$ cat src/rtl/bit_counter_arbiter.sv
// Round-robin sequencer sharing one external bit_counter among N_REQ requesters.
// Optional early stop on counter saturation: define BIT_COUNTER_ARB_EARLY_STOP_EN.
module bit_counter_arbiter #(
    parameter int N_REQ = 2,
    parameter int W     = 4
) (
    input  logic               clk,
    input  logic               rst,
    input  logic [N_REQ-1:0]   req,
    input  logic [N_REQ*W-1:0] data,
    output logic [N_REQ-1:0]   grant,
    output logic [N_REQ-1:0]   done,
    output logic [1:0]         result,
    output logic               result_z,
    output logic               busy,
    output logic               cnt_x,
    output logic               cnt_rst,
    input  logic [1:0]         cnt_out,
    input  logic               cnt_z
);

    localparam int PTR_W = $clog2(N_REQ);
    localparam int IDX_W = (W > 1) ? $clog2(W) : 1;

    typedef enum logic [2:0] {
        S_IDLE,
        S_CLEAR,
        S_SHIFT,
        S_CAPTURE,
        S_DONE
    } state_t;

    state_t           state;
    state_t           state_next;
    logic [PTR_W-1:0] ptr;
    logic [W-1:0]     shreg;
    logic [IDX_W-1:0] idx;
    logic             cnt_x_q;

    logic             win_found;
    logic [PTR_W-1:0] win_idx;
    logic [W-1:0]     win_word;
    logic             early_stop;
    logic             shift_last;

    // Requester index base+step, wrapped into 0..N_REQ-1.
    function automatic logic [PTR_W-1:0] wrap_inc(input logic [PTR_W-1:0] base, input int step);
        int sum;
        sum = int'(base) + step;
        if (sum >= N_REQ) begin
            sum = sum - N_REQ;
        end
        return PTR_W'(sum);
    endfunction

    function automatic logic [N_REQ-1:0] onehot(input logic [PTR_W-1:0] sel);
        logic [N_REQ-1:0] v;
        v = '0;
        v[sel] = 1'b1;
        return v;
    endfunction

    // Scan upward from the round-robin pointer; first set request wins.
    always_comb begin
        win_found = 1'b0;
        win_idx   = '0;
        for (int k = 0; k < N_REQ; k++) begin
            if (!win_found && req[wrap_inc(ptr, k)]) begin
                win_found = 1'b1;
                win_idx   = wrap_inc(ptr, k);
            end
        end
    end

    always_comb begin
        win_word = '0;
        for (int i = 0; i < N_REQ; i++) begin
            if (win_idx == PTR_W'(i)) begin
                win_word = data[i*W +: W];
            end
        end
    end

`ifdef BIT_COUNTER_ARB_EARLY_STOP_EN
    assign early_stop = cnt_z;
`else
    assign early_stop = 1'b0;
`endif

    assign shift_last = (idx == IDX_W'(W - 1)) || early_stop;

    always_comb begin
        state_next = state;
        case (state)
            S_IDLE:    if (win_found) state_next = S_CLEAR;
            S_CLEAR:   state_next = S_SHIFT;
            S_SHIFT:   if (shift_last) state_next = S_CAPTURE;
            S_CAPTURE: state_next = S_DONE;
            S_DONE:    state_next = S_IDLE;
            default:   state_next = S_IDLE;
        endcase
    end

    always_ff @(posedge clk) begin
        if (!rst) begin
            state <= S_IDLE;
            grant <= '0;
            ptr   <= '0;
        end else begin
            state <= state_next;
            if (state == S_IDLE && win_found) begin
                grant <= onehot(win_idx);
                ptr   <= wrap_inc(win_idx, 1);
            end else if (state == S_DONE) begin
                grant <= '0;
            end
        end
    end

    // cnt_x is loaded one cycle ahead, so shreg already holds the next bit at bit 0.
    always_ff @(posedge clk) begin
        if (!rst) begin
            shreg    <= '0;
            idx      <= '0;
            cnt_x_q  <= 1'b0;
            result   <= '0;
            result_z <= 1'b0;
        end else begin
            case (state)
                S_IDLE: begin
                    cnt_x_q <= 1'b0;
                    idx     <= '0;
                    if (win_found) begin
                        shreg <= win_word;
                    end
                end
                S_CLEAR: begin
                    cnt_x_q <= shreg[0];
                    shreg   <= shreg >> 1;
                    idx     <= '0;
                end
                S_SHIFT: begin
                    if (shift_last) begin
                        cnt_x_q <= 1'b0;
                    end else begin
                        cnt_x_q <= shreg[0];
                        shreg   <= shreg >> 1;
                        idx     <= idx + IDX_W'(1);
                    end
                end
                S_CAPTURE: begin
                    cnt_x_q  <= 1'b0;
                    result   <= cnt_out;
                    result_z <= cnt_z;
                end
                default: begin
                    cnt_x_q <= 1'b0;
                end
            endcase
        end
    end

`ifdef BIT_COUNTER_ARB_EARLY_STOP_EN
    // Suppress the pending bit in the cycle the counter reports saturation.
    assign cnt_x = cnt_x_q && !(state == S_SHIFT && cnt_z);
`else
    assign cnt_x = cnt_x_q;
`endif

    assign done    = (state == S_DONE) ? grant : '0;
    assign busy    = (state != S_IDLE);
    assign cnt_rst = rst && (state != S_CLEAR);

endmodule

$ cat config.mk
export PLATFORM = asap7
export DESIGN_NAME = bit_counter_arbiter
export DESIGN_NICKNAME = d
export VERILOG_FILES = /design/src/rtl/bit_counter_arbiter.sv
export SDC_FILE = /design/constraint.sdc
export NUM_CORES = 1
export LEC_CHECK = 0
export BUFFER_PORTS_ARGS = -buffer_cell BUFx3_ASAP7_75t_R
export CAP_MARGIN = 30
export CORE_UTILIZATION = 50
export CORNER = TC
export DETAILED_ROUTE_END_ITERATION = 10
export HOLD_SLACK_MARGIN = 10.0
export PLACE_DENSITY_LB_ADDON = 0.05
export SYNTH_ARGS = -nofsm -noshare
export SYNTH_HDL_FRONTEND = slang
export SYNTH_SLANG_ARGS = --single-unit
$ cat constraint.sdc
# times in ps, capacitances in fF
create_clock -name clk -period 360 [get_ports clk]
set_clock_uncertainty 20 [all_clocks]
set_input_delay 0 -clock clk [delete_from_list [all_inputs] [get_ports clk]]
set_output_delay 0 -clock clk [all_outputs]
set_load 10 [all_outputs]
### Word-level counts from Yosys, hierarchy flattened

Index checks and enable logic that the tools add are counted.

| storage, ports and cells | value |
|---|---|
| bits in registers | 16 |
| input port bits | 15 |
| bits in writable memories | 0 |
| ROM bits | 0 |
| memories kept | 0 |
| latch bits | 0 |
| output and inout bits | 10 |
| word-level logic and storage cells | 71 |

| cells by class | value |
|---|---|
| $lt $le $gt $ge | 7 |
| bitwise logic cells | 0 |
| reduce and logical (&&, ||, !) cells | 14 |
| muxes and demuxes | 27 |
| $add $sub $neg | 6 |
| eq/ne operators | 9 |
| divide/modulo/power cells | 0 |
| shift-type cells | 0 |
| $mul | 0 |

Operator list:

| cell | number |
|---|---|
| $mux W1 | 13 |
| $mux W4 | 3 |
| $pmux W3 S4 | 1 |
| $pmux W4 S3 | 1 |
| $mux W2 | 4 |
| $eq A3 B2 Y1 const B | 2 |
| $lt A1 B2 Y1 const B | 3 |
| $mux W3 | 2 |
| $ne A2 B2 Y1 const B | 3 |
| $reduce_bool A3 Y1 | 2 |
| $add A1 B1 Y2 const B | 2 |
| $ge A2 B2 Y1 const B | 2 |
| $logic_and A1 B1 Y1 | 4 |
| $pmux W2 S2 | 1 |
| $reduce_and A2 Y1 | 2 |
| $reduce_bool A2 Y1 | 2 |
| $eq A3 B1 Y1 const B | 1 |
| $eq A3 B3 Y1 const B | 1 |
| $logic_not A3 Y1 | 1 |
| $ne A3 B1 Y1 const B | 1 |
| $reduce_and A3 Y1 | 1 |
| $sub A1 B1 Y1 const B | 3 |
| $add A2 B1 Y2 const B | 1 |
| $eq A2 B2 Y1 const B | 1 |
| other kinds (6) | 6 |

### Longest topological paths before layout

Gate-level depths: netlist of the first run.

| logic depth | value |
|---|---|
| depth after elaboration | 13 |
| gate-level depth with buffers | 5 |
| depth with buffers taken out | 4 |

### Worst setup path before layout of the first run

Ideal clock, no wire load.

| timing path | value |
|---|---|
| path type | register -> register |
| start point | register state[0] |
| end point | register shreg[2] |
| path slack | 138.6 ps |
| buffers on the path | 1 |
| period minus slack after synthesis | 221.4 ps |
| stages on the path, launching flop included | 6 |
| arrival time | 183.5 ps |
| cell sequence | DFFHQNx1 BUFx6f INVx5 OR4x2 NAND2x1 OA22x2 |

| on the way | value |
|---|---|
| longest elaborated chain between the ends | 3 |
| elaborated cells between the ends (all ways) | 8 |
| classes of those cells | 4 x eq/ne; 1 x mux; 3 x reduce/logical |

Ends and longest elaborated chain:

| element | line | RTL |
|---|---|---|
| start: declaration | 33 | `state_t state;` |
| start signal: assignment | 110 | `state <= state_next;` |
| $eq A3 B2 Y1 (tied with other cells) | 129 | `case (state)` |
| $ne A2 B2 Y1 (no line) or $reduce_bool A3 Y1 (tied branches) | n/a |  |
| $reduce_and A3 Y1 (no line) | n/a |  |
| end signal: assignment | 134 | `shreg <= win_word;` |
| end signal: assignment | 139 | `shreg <= shreg >> 1;` |
| end signal: assignment | 147 | `shreg <= shreg >> 1;` |
| end: declaration | 36 | `logic [W-1:0] shreg;` |

Parallel ways exist; a longest one is shown, timed or not.
A chain may end at the register's enable or synchronous reset.

### Worst setup path after layout of the first run

| timing path | value |
|---|---|
| start point | register state[2] |
| end point | register shreg[0] |

Same word-level chain as after synthesis.

==> metrics, run 1 <==
status complete, no violations; adder-cell share of the synthesized area 0%; largest family of logic cells by synthesized area simple AND/OR/NAND/NOR gates; share of layout cells above drive strength 1 54.1%; Layout Cells excl Fill 193; pwr dens 11200 nW/um^2; r2r setup slk 69 ps; Post-DP HPWL 184 microns; Cell Rows 18; Port Buf Inserts 24; diodes inserted 0; die width 7.00 microns; Switching Power 72.9 uW; Ys Warns 1; CTS tree done; Reg2Reg Capture Point shreg[0]$_SDFFE_PN0P_; MaxCap Viol Count 0; Sequential Power Share 41.0%; post-layout utilization of the core 73.9%; Syn Area/Cell 0.123 sq um; CTS Buffer Depth 2; die area 49.1 sq um; Die Height 7.00 microns; Comb pwr share 46.7%; share of the clock period used by the worst path 80.9%; post-synth net total 117; Tot GR Track Use 6.55%; Seq/Total Area, Yosys 37.3%; RePlAce Congestion 0.470; fin area 17.8 sq um; Critical Path Sink Type flip-flop; Inst Count DP 157; Synth top cells by count DFFHQNx1, INVx1, AND3x1, OA21x2, NOR2x1; number of DRC markers in iteration 0 7; vias in the first global route 1053; most area-hungry cell type in the Yosys netlist DFFHQNx1; asr flop ratio synth 0%; Final Hold Vio Count 0; clock power share 12.3%; Pins Over Slew Limit 0; Crit Path Category flip-flop to flip-flop; slowest stage delay, CP 90 ps; XOR/XNOR share of the synthesized area 1.40%; total gr overflow 0; Required @ worst endpoint 372 ps; #FFs+latches synth 16; Residual DRC 0; worst slew pin tran 99.8 ps; Net Sw Frac 36.5%; Hold EP shreg[2]$_SDFFE_PN0P_; via/cell ratio 5.64; Max transition margin 68.8%; Worst VDD drop 0.00474 V; Area contributors post-synth DFFHQNx1, OA21x2, AND3x1, NOR2x1, OA211x2; crit-path max FO 11; Int Power 127 uW; Cell Chain, Critical Path INVx1 > OR4x2 > NAND2x1 > OA22x2 > BUFx2; Setup Viol. Count Final 0; min-delay src data[2]; minimum clock period 291 ps; WL/cell 1.30 microns; crit path launch type flip-flop; Core ar. 24.1 sq um; TritonRoute pass-1 iters 2; Starting Density 51.9%; leak pwr 0.0161 uW; DRT antenna net count 0; area growth from synthesis to layout 42.5%; Yosys top cell area share 37.3%; total negative setup slack 0 ps; post-synthesis compound-gate area fraction 25.5%; largest net degree at the start of global routing 12; Hold Slack 10.8 ps; Hold Crit Depth 5; Worst EP arrival 304 ps; Ports 25; clock slew at reported path FFs 28 ps; aggregate routed wire length 250 microns; Synth Instances 102; fmax 3430 MHz; fraction of the mapped netlist area in simple logic gates 26.5%; Vias 1088; Skew-Pair Late Insertion Delay 43 ps; Worst Hold Class input port to flip-flop; unrepaired setup endpoints after global routing false; Root Buffer BUFx2; Yosys cell types 25; # clock sinks 16; Post-synth top flop DFFHQNx1; DP Area 15.2 sq um; first-pass GRT wire length 423 microns; Reg2Reg Depth 5; count leader, synth DFFHQNx1; Critical R2R Launch state[2]$_SDFFE_PN0P_; Max H-tree Level 1; Final nets 174; CTS buffer count 3; Worst path slowest cell DFFHQNx1; Netlist Area Pre-Place 12.5 sq um
layer usage:
layer	part of all wire, %	track usage, %	wire [microns]	up-vias
M1	-	-	-	460
M2	35	11.7	87	568
M3	52	14.7	131	47
M4	9.2	3.20	23	13
M5	3.2	2.07	8	0
M6	0	0	0	0
M7	0	0	0	-
how the worst max path moves through the flow:
stage	slack (ps)	cells after the start	end	startpoint
finish	69	5	shreg[0]$_SDFFE_PN0P_	state[2]$_SDFFE_PN0P_
floorplan	139	5	shreg[2]$_SDFFE_PN0P_	state[0]$_SDFFE_PN0P_
detailed placement	85	4	shreg[2]$_SDFFE_PN0P_	state[2]$_SDFFE_PN0P_
CTS	71	5	shreg[1]$_SDFFE_PN0P_	state[2]$_SDFFE_PN0P_
global placement	92	4	shreg[2]$_SDFFE_PN0P_	state[2]$_SDFFE_PN0P_
global route	60	5	shreg[1]$_SDFFE_PN0P_	state[2]$_SDFFE_PN0P_
final cells by class:
type | count | area [sq um]
multi-input combinational | 66 | 6.69
sequential | 16 | 4.67
fill | 142 | 6.30
tap | 36 | 1.05
clock buffer | 3 | 0.219
timing repair buffer | 57 | 4.51
inverter | 15 | 0.714
worst max-delay path, delay by kind of cell (launching register included):
kind	cells	cell delay (ps)
flops	1	90
compound gates	1	27
simple gates	2	91
buf+inv	2	52
flip-flops by register name (all words and copies together) (netlist names):
signal	count
shreg	4
state	3
grant	2
ptr	1
result	2
cnt_x	1
result_z	1
idx	2
cell usage in the layout, fill, tap and decap left out, drive strengths merged, types with 2 or more instances in the layout:
cell type  count
NOR2           8
AND3          11
AND4           2
OA22           3
BUF           60
OR3            4
AO21           3
OA211          6
OA21          10
AND2           3
INV           15
NAND2          7
AO32           2
OR4            2
DFFHQN        16
power by group through the flow:
stage | clock network, uW | registers (uW) | logic [uW]
2_1_floorplan | 0 | 79.0 | 71.6
3_3_place_gp | 0 | 83.8 | 78.5
3_5_place_dp | 0 | 84.0 | 79.2
4_1_cts | 24.5 | 81.6 | 92.5
5_1_grt | 26.0 | 82.4 | 96.6
6_report | 24.5 | 81.7 | 93.2
kinds of logic after synthesis:
kind of cell | after synthesis
and+or+nand+nor | 37
AOI/OAI and AO/OA | 28
buffers and inverters | 20
DFF | 16
xor gates and xnor gates | 1
timing repair:
| action | 4_1_cts | 5_1_grt |
|---|---|---|
| setup buffers | 0 | 0 |
| resized for setup | 0 | 0 |
| hold buffers | 33 | 0 |
| hold endpoints to repair | 16 | 0 |
through the flow:
stage | setup slack (ps) | total power (uW)
5_1_grt | 60.5 | 205
3_5_place_dp | 84.6 | 163
2_1_floorplan | 139 | 151
3_3_place_gp | 91.7 | 162
6_report | 68.7 | 199
4_1_cts | 71.4 | 199
Power figures use the tool's default switching activity.
==> inputs of run 2 (changes only) <==
--- a/config.mk
+++ b/config.mk
@@ -5,6 +5,7 @@
 export SDC_FILE = /design/constraint.sdc
 export NUM_CORES = 1
 export LEC_CHECK = 0
+export ABC_AREA = 1
 export BUFFER_PORTS_ARGS = -buffer_cell BUFx3_ASAP7_75t_R
 export CAP_MARGIN = 30
 export CORE_UTILIZATION = 50
==> constraint.sdc (replaced) <==
# times in ps, capacitances in fF
create_clock -name clk -period 290 [get_ports clk]
set_clock_uncertainty 20 [all_clocks]
set_input_delay 0 -clock clk [delete_from_list [all_inputs] [get_ports clk]]
set_output_delay 0 -clock clk [all_outputs]
set_load 10 [all_outputs]
==> run 2 against run 1 <==
Effect of this change: setup slack worse by 57 ps; sequential power up 8.1%; critical endpoint is now cnt_rst; sequential share of layout area down 3.9 points.
==> metrics, run 2 <==
commonest non-fill, non-tap cell in the layout BUFx2; Reg2Reg Capture Point shreg[1]$_SDFFE_PN0P_; CTS buffer count 3 (unchanged); Pwr Total 247 uW (+24%); diodes inserted 0 (unchanged); status complete, no violations; Critical R2R Launch state[2]$_SDFFE_PN0P_; CTS tree done; Die Height 7.41 microns (+5.7%); post-CTS resize count 0 (unchanged); Max transition margin 72.7% (+4.0 points); #FFs+latches synth 16 (unchanged); Reg2Reg Depth 7 (+2); first-pass GRT wire length 473 microns (+12%); Post-synth top flop DFFHQNx1; Layout Cells excl Fill 226 (+17%); Syn Area/Cell 0.123 sq um (about the same); worst slew pin tran 87.2 ps (-12.6 ps); Skew-Pair Late Insertion Delay 44 ps (+2 ps); Crit Path Category flip-flop to output pin; Hold Crit Depth 7 (+2); Setup WS pre-CTS 23.1 ps (-61.5 ps); Area contributors post-synth DFFHQNx1, OAI21x1, INVx1, NOR2x1, NOR2x2; count leader, synth INVx1; worst setup margin 11.7 ps (-57.0 ps); Post-DP HPWL 194 microns (+5.1%); crit-path max FO 5 (-6); Port Buf Inserts 24 (unchanged); fmax 3590 MHz; slowest stage delay, CP 88 ps (-2 ps); Netlist Area Pre-Place 14.6 sq um (+17%); Buf+Inv Stages, Crit Path 2 (unchanged); Tot GR Track Use 6.98% (+0.43 points); Setup Viol. Count Final 0 (unchanged); Vias 1160 (+6.6%); Worst Hold Class input port to flip-flop; Worst EP arrival 258 ps (-45 ps); leak pwr 0.0182 uW (+13%); Yosys top cell area share 31.9% (-5.3 points); Ports 25 (unchanged); MaxCap Viol Count 0 (unchanged); Ys Warns 1 (unchanged); Core ar. 27.4 sq um (+14%); Max H-tree Level 1 (unchanged); Sequential Area 4.67 sq um (unchanged); Required @ worst endpoint 270 ps (-102 ps); die area 54.8 sq um (+12%); Hold EP shreg[3]$_SDFFE_PN0P_; share of the clock period used by the worst path 96.0%; unrepaired setup endpoints after global routing false; die width 7.41 microns (+5.7%); via/cell ratio 5.13 (-9.0%); Reg with most FFs shreg; minimum clock period 278 ps; Yosys cell types 23 (-8.0%); total negative setup slack 0 ps (unchanged); share of layout cells above drive strength 1 53.2% (-0.95 points); Seq/Total Area, Yosys 31.9% (-5.3 points); Starting Density 53.3% (+1.4 points); Worst VDD drop 0.00628 V (+32%); CTS Buffer Depth 2 (unchanged); Final nets 204 (+17%); Pins Over Slew Limit 0 (unchanged); min-delay src data[7]; number of DRC markers in iteration 0 27 (+20); Worst path slowest cell DFFHQNx1; RePlAce Congestion 0.473 (+0.62%); most used cell, CP BUFx3; aggregate routed wire length 268 microns (+7.2%); area growth from synthesis to layout 43.5%; r2r setup slk 15 ps (-54 ps); Critical Path Sink Type output pin; filler cell count 159 (+12%); Synth Instances 119 (+17%); clock slew at reported path FFs 29 ps (+2 ps); total gr overflow 0 (unchanged); vias in the first global route 1239 (+18%); pwr dens 11800 nW/um^2 (+5.3%); Setup Buffers After CTS 0 (unchanged); Cell Rows 19 (+1); TritonRoute pass-1 iters 2 (unchanged); Residual DRC 0 (unchanged); Multi-input gate area 8.30 sq um (+24%); Root Buffer BUFx2; Top delay family on crit path flip-flops; post-synth net total 134 (+15%); Inst Count DP 180 (+15%); Hold Slack 13.9 ps (+3.04 ps); WL/cell 1.19 microns (-8.5%); Largest register FFs 4 (unchanged); DRT antenna net count 0 (unchanged); most area-hungry cell type in the Yosys netlist DFFHQNx1; Cell Chain, Critical Path NAND2x2 > NOR2x2 > BUFx3 > NOR2x1 > BUFx3; # clock sinks 16 (unchanged); most frequent cells in the layout BUFx2, BUFx3, INVx1; largest net degree at the start of global routing 12 (unchanged); Regs by FF count shreg x4, state x3; Final Hold Vio Count 0 (unchanged); hold_buf cts 42 (+27%); asr flop ratio synth 0% (unchanged); Synth top cells by count INVx1, DFFHQNx1, NOR2x1, OAI21x1; crit path launch type flip-flop
run 2: how the worst max path moves through the flow:
stage | start | end | slack [ps] | cells past startpoint
4_1_cts | state[2]$_SDFFE_PN0P_ | cnt_rst | 11 | 5
5_1_grt | state[2]$_SDFFE_PN0P_ | cnt_rst | 3 | 5
2_1_floorplan | state[1]$_SDFFE_PN0P_ | shreg[0]$_SDFFE_PN0P_ | 16 | 5
3_3_place_gp | state[2]$_SDFFE_PN0P_ | shreg[3]$_SDFFE_PN0P_ | 27 | 7
6_report | state[2]$_SDFFE_PN0P_ | cnt_rst | 12 | 5
3_5_place_dp | state[2]$_SDFFE_PN0P_ | shreg[3]$_SDFFE_PN0P_ | 23 | 7
run 2: cell families (layout without fill, tap and decap cells):
kind of cell | after synthesis | after routing | share of synthesized area (%)
and+or+nand+nor | 42 | 42 | 31.1
AOI/OAI and AO/OA | 32 | 32 | 25.6
buffers and inverters | 29 | 98 | 11.3
DFF | 16 | 16 | 31.9
run 2: final cells by class:
class	count	area share (%)
multi-input cells	74	39.6
repair buffers	69	25.9
flip-flops and latches	16	22.3
inverters	25	5.42
well taps	38	5.29
clock buffers	4	1.60
run 2: metrics by stage:
step	utilization, %	area [sq um]
6_report	76.4	21.0
5_1_grt	76.4	21.0
4_1_cts	76.4	21.0
3_5_place_dp	64.1	17.6
3_3_place_gp	64.1	17.6
2_1_floorplan	-	14.6
run 2: worst min-delay path, delay by kind of cell:
family | cells | cell delay, ps
simple gates | 3 | 36
compound gates | 1 | 10
buf+inv | 3 | 50
run 2: layer usage:
metal | vias to the layer above | track usage [%] | routed length [microns]
M7 | - | 0 | 0
M6 | 0 | 0 | 0
M5 | 0 | 3.43 | 15
M4 | 19 | 2.15 | 13
M3 | 38 | 16.0 | 143
M2 | 594 | 12.3 | 95
M1 | 509 | - | -
run 2: power breakdown:
group	leakage (uW)	total [uW]	switching (uW)	internal, uW
sequential	0.00358	88.3	7.91	80.4
combinational	0.0143	120	70.4	49.8
clock	0.000341	38.3	21.3	17.0
total	0.0182	247	99.6	147
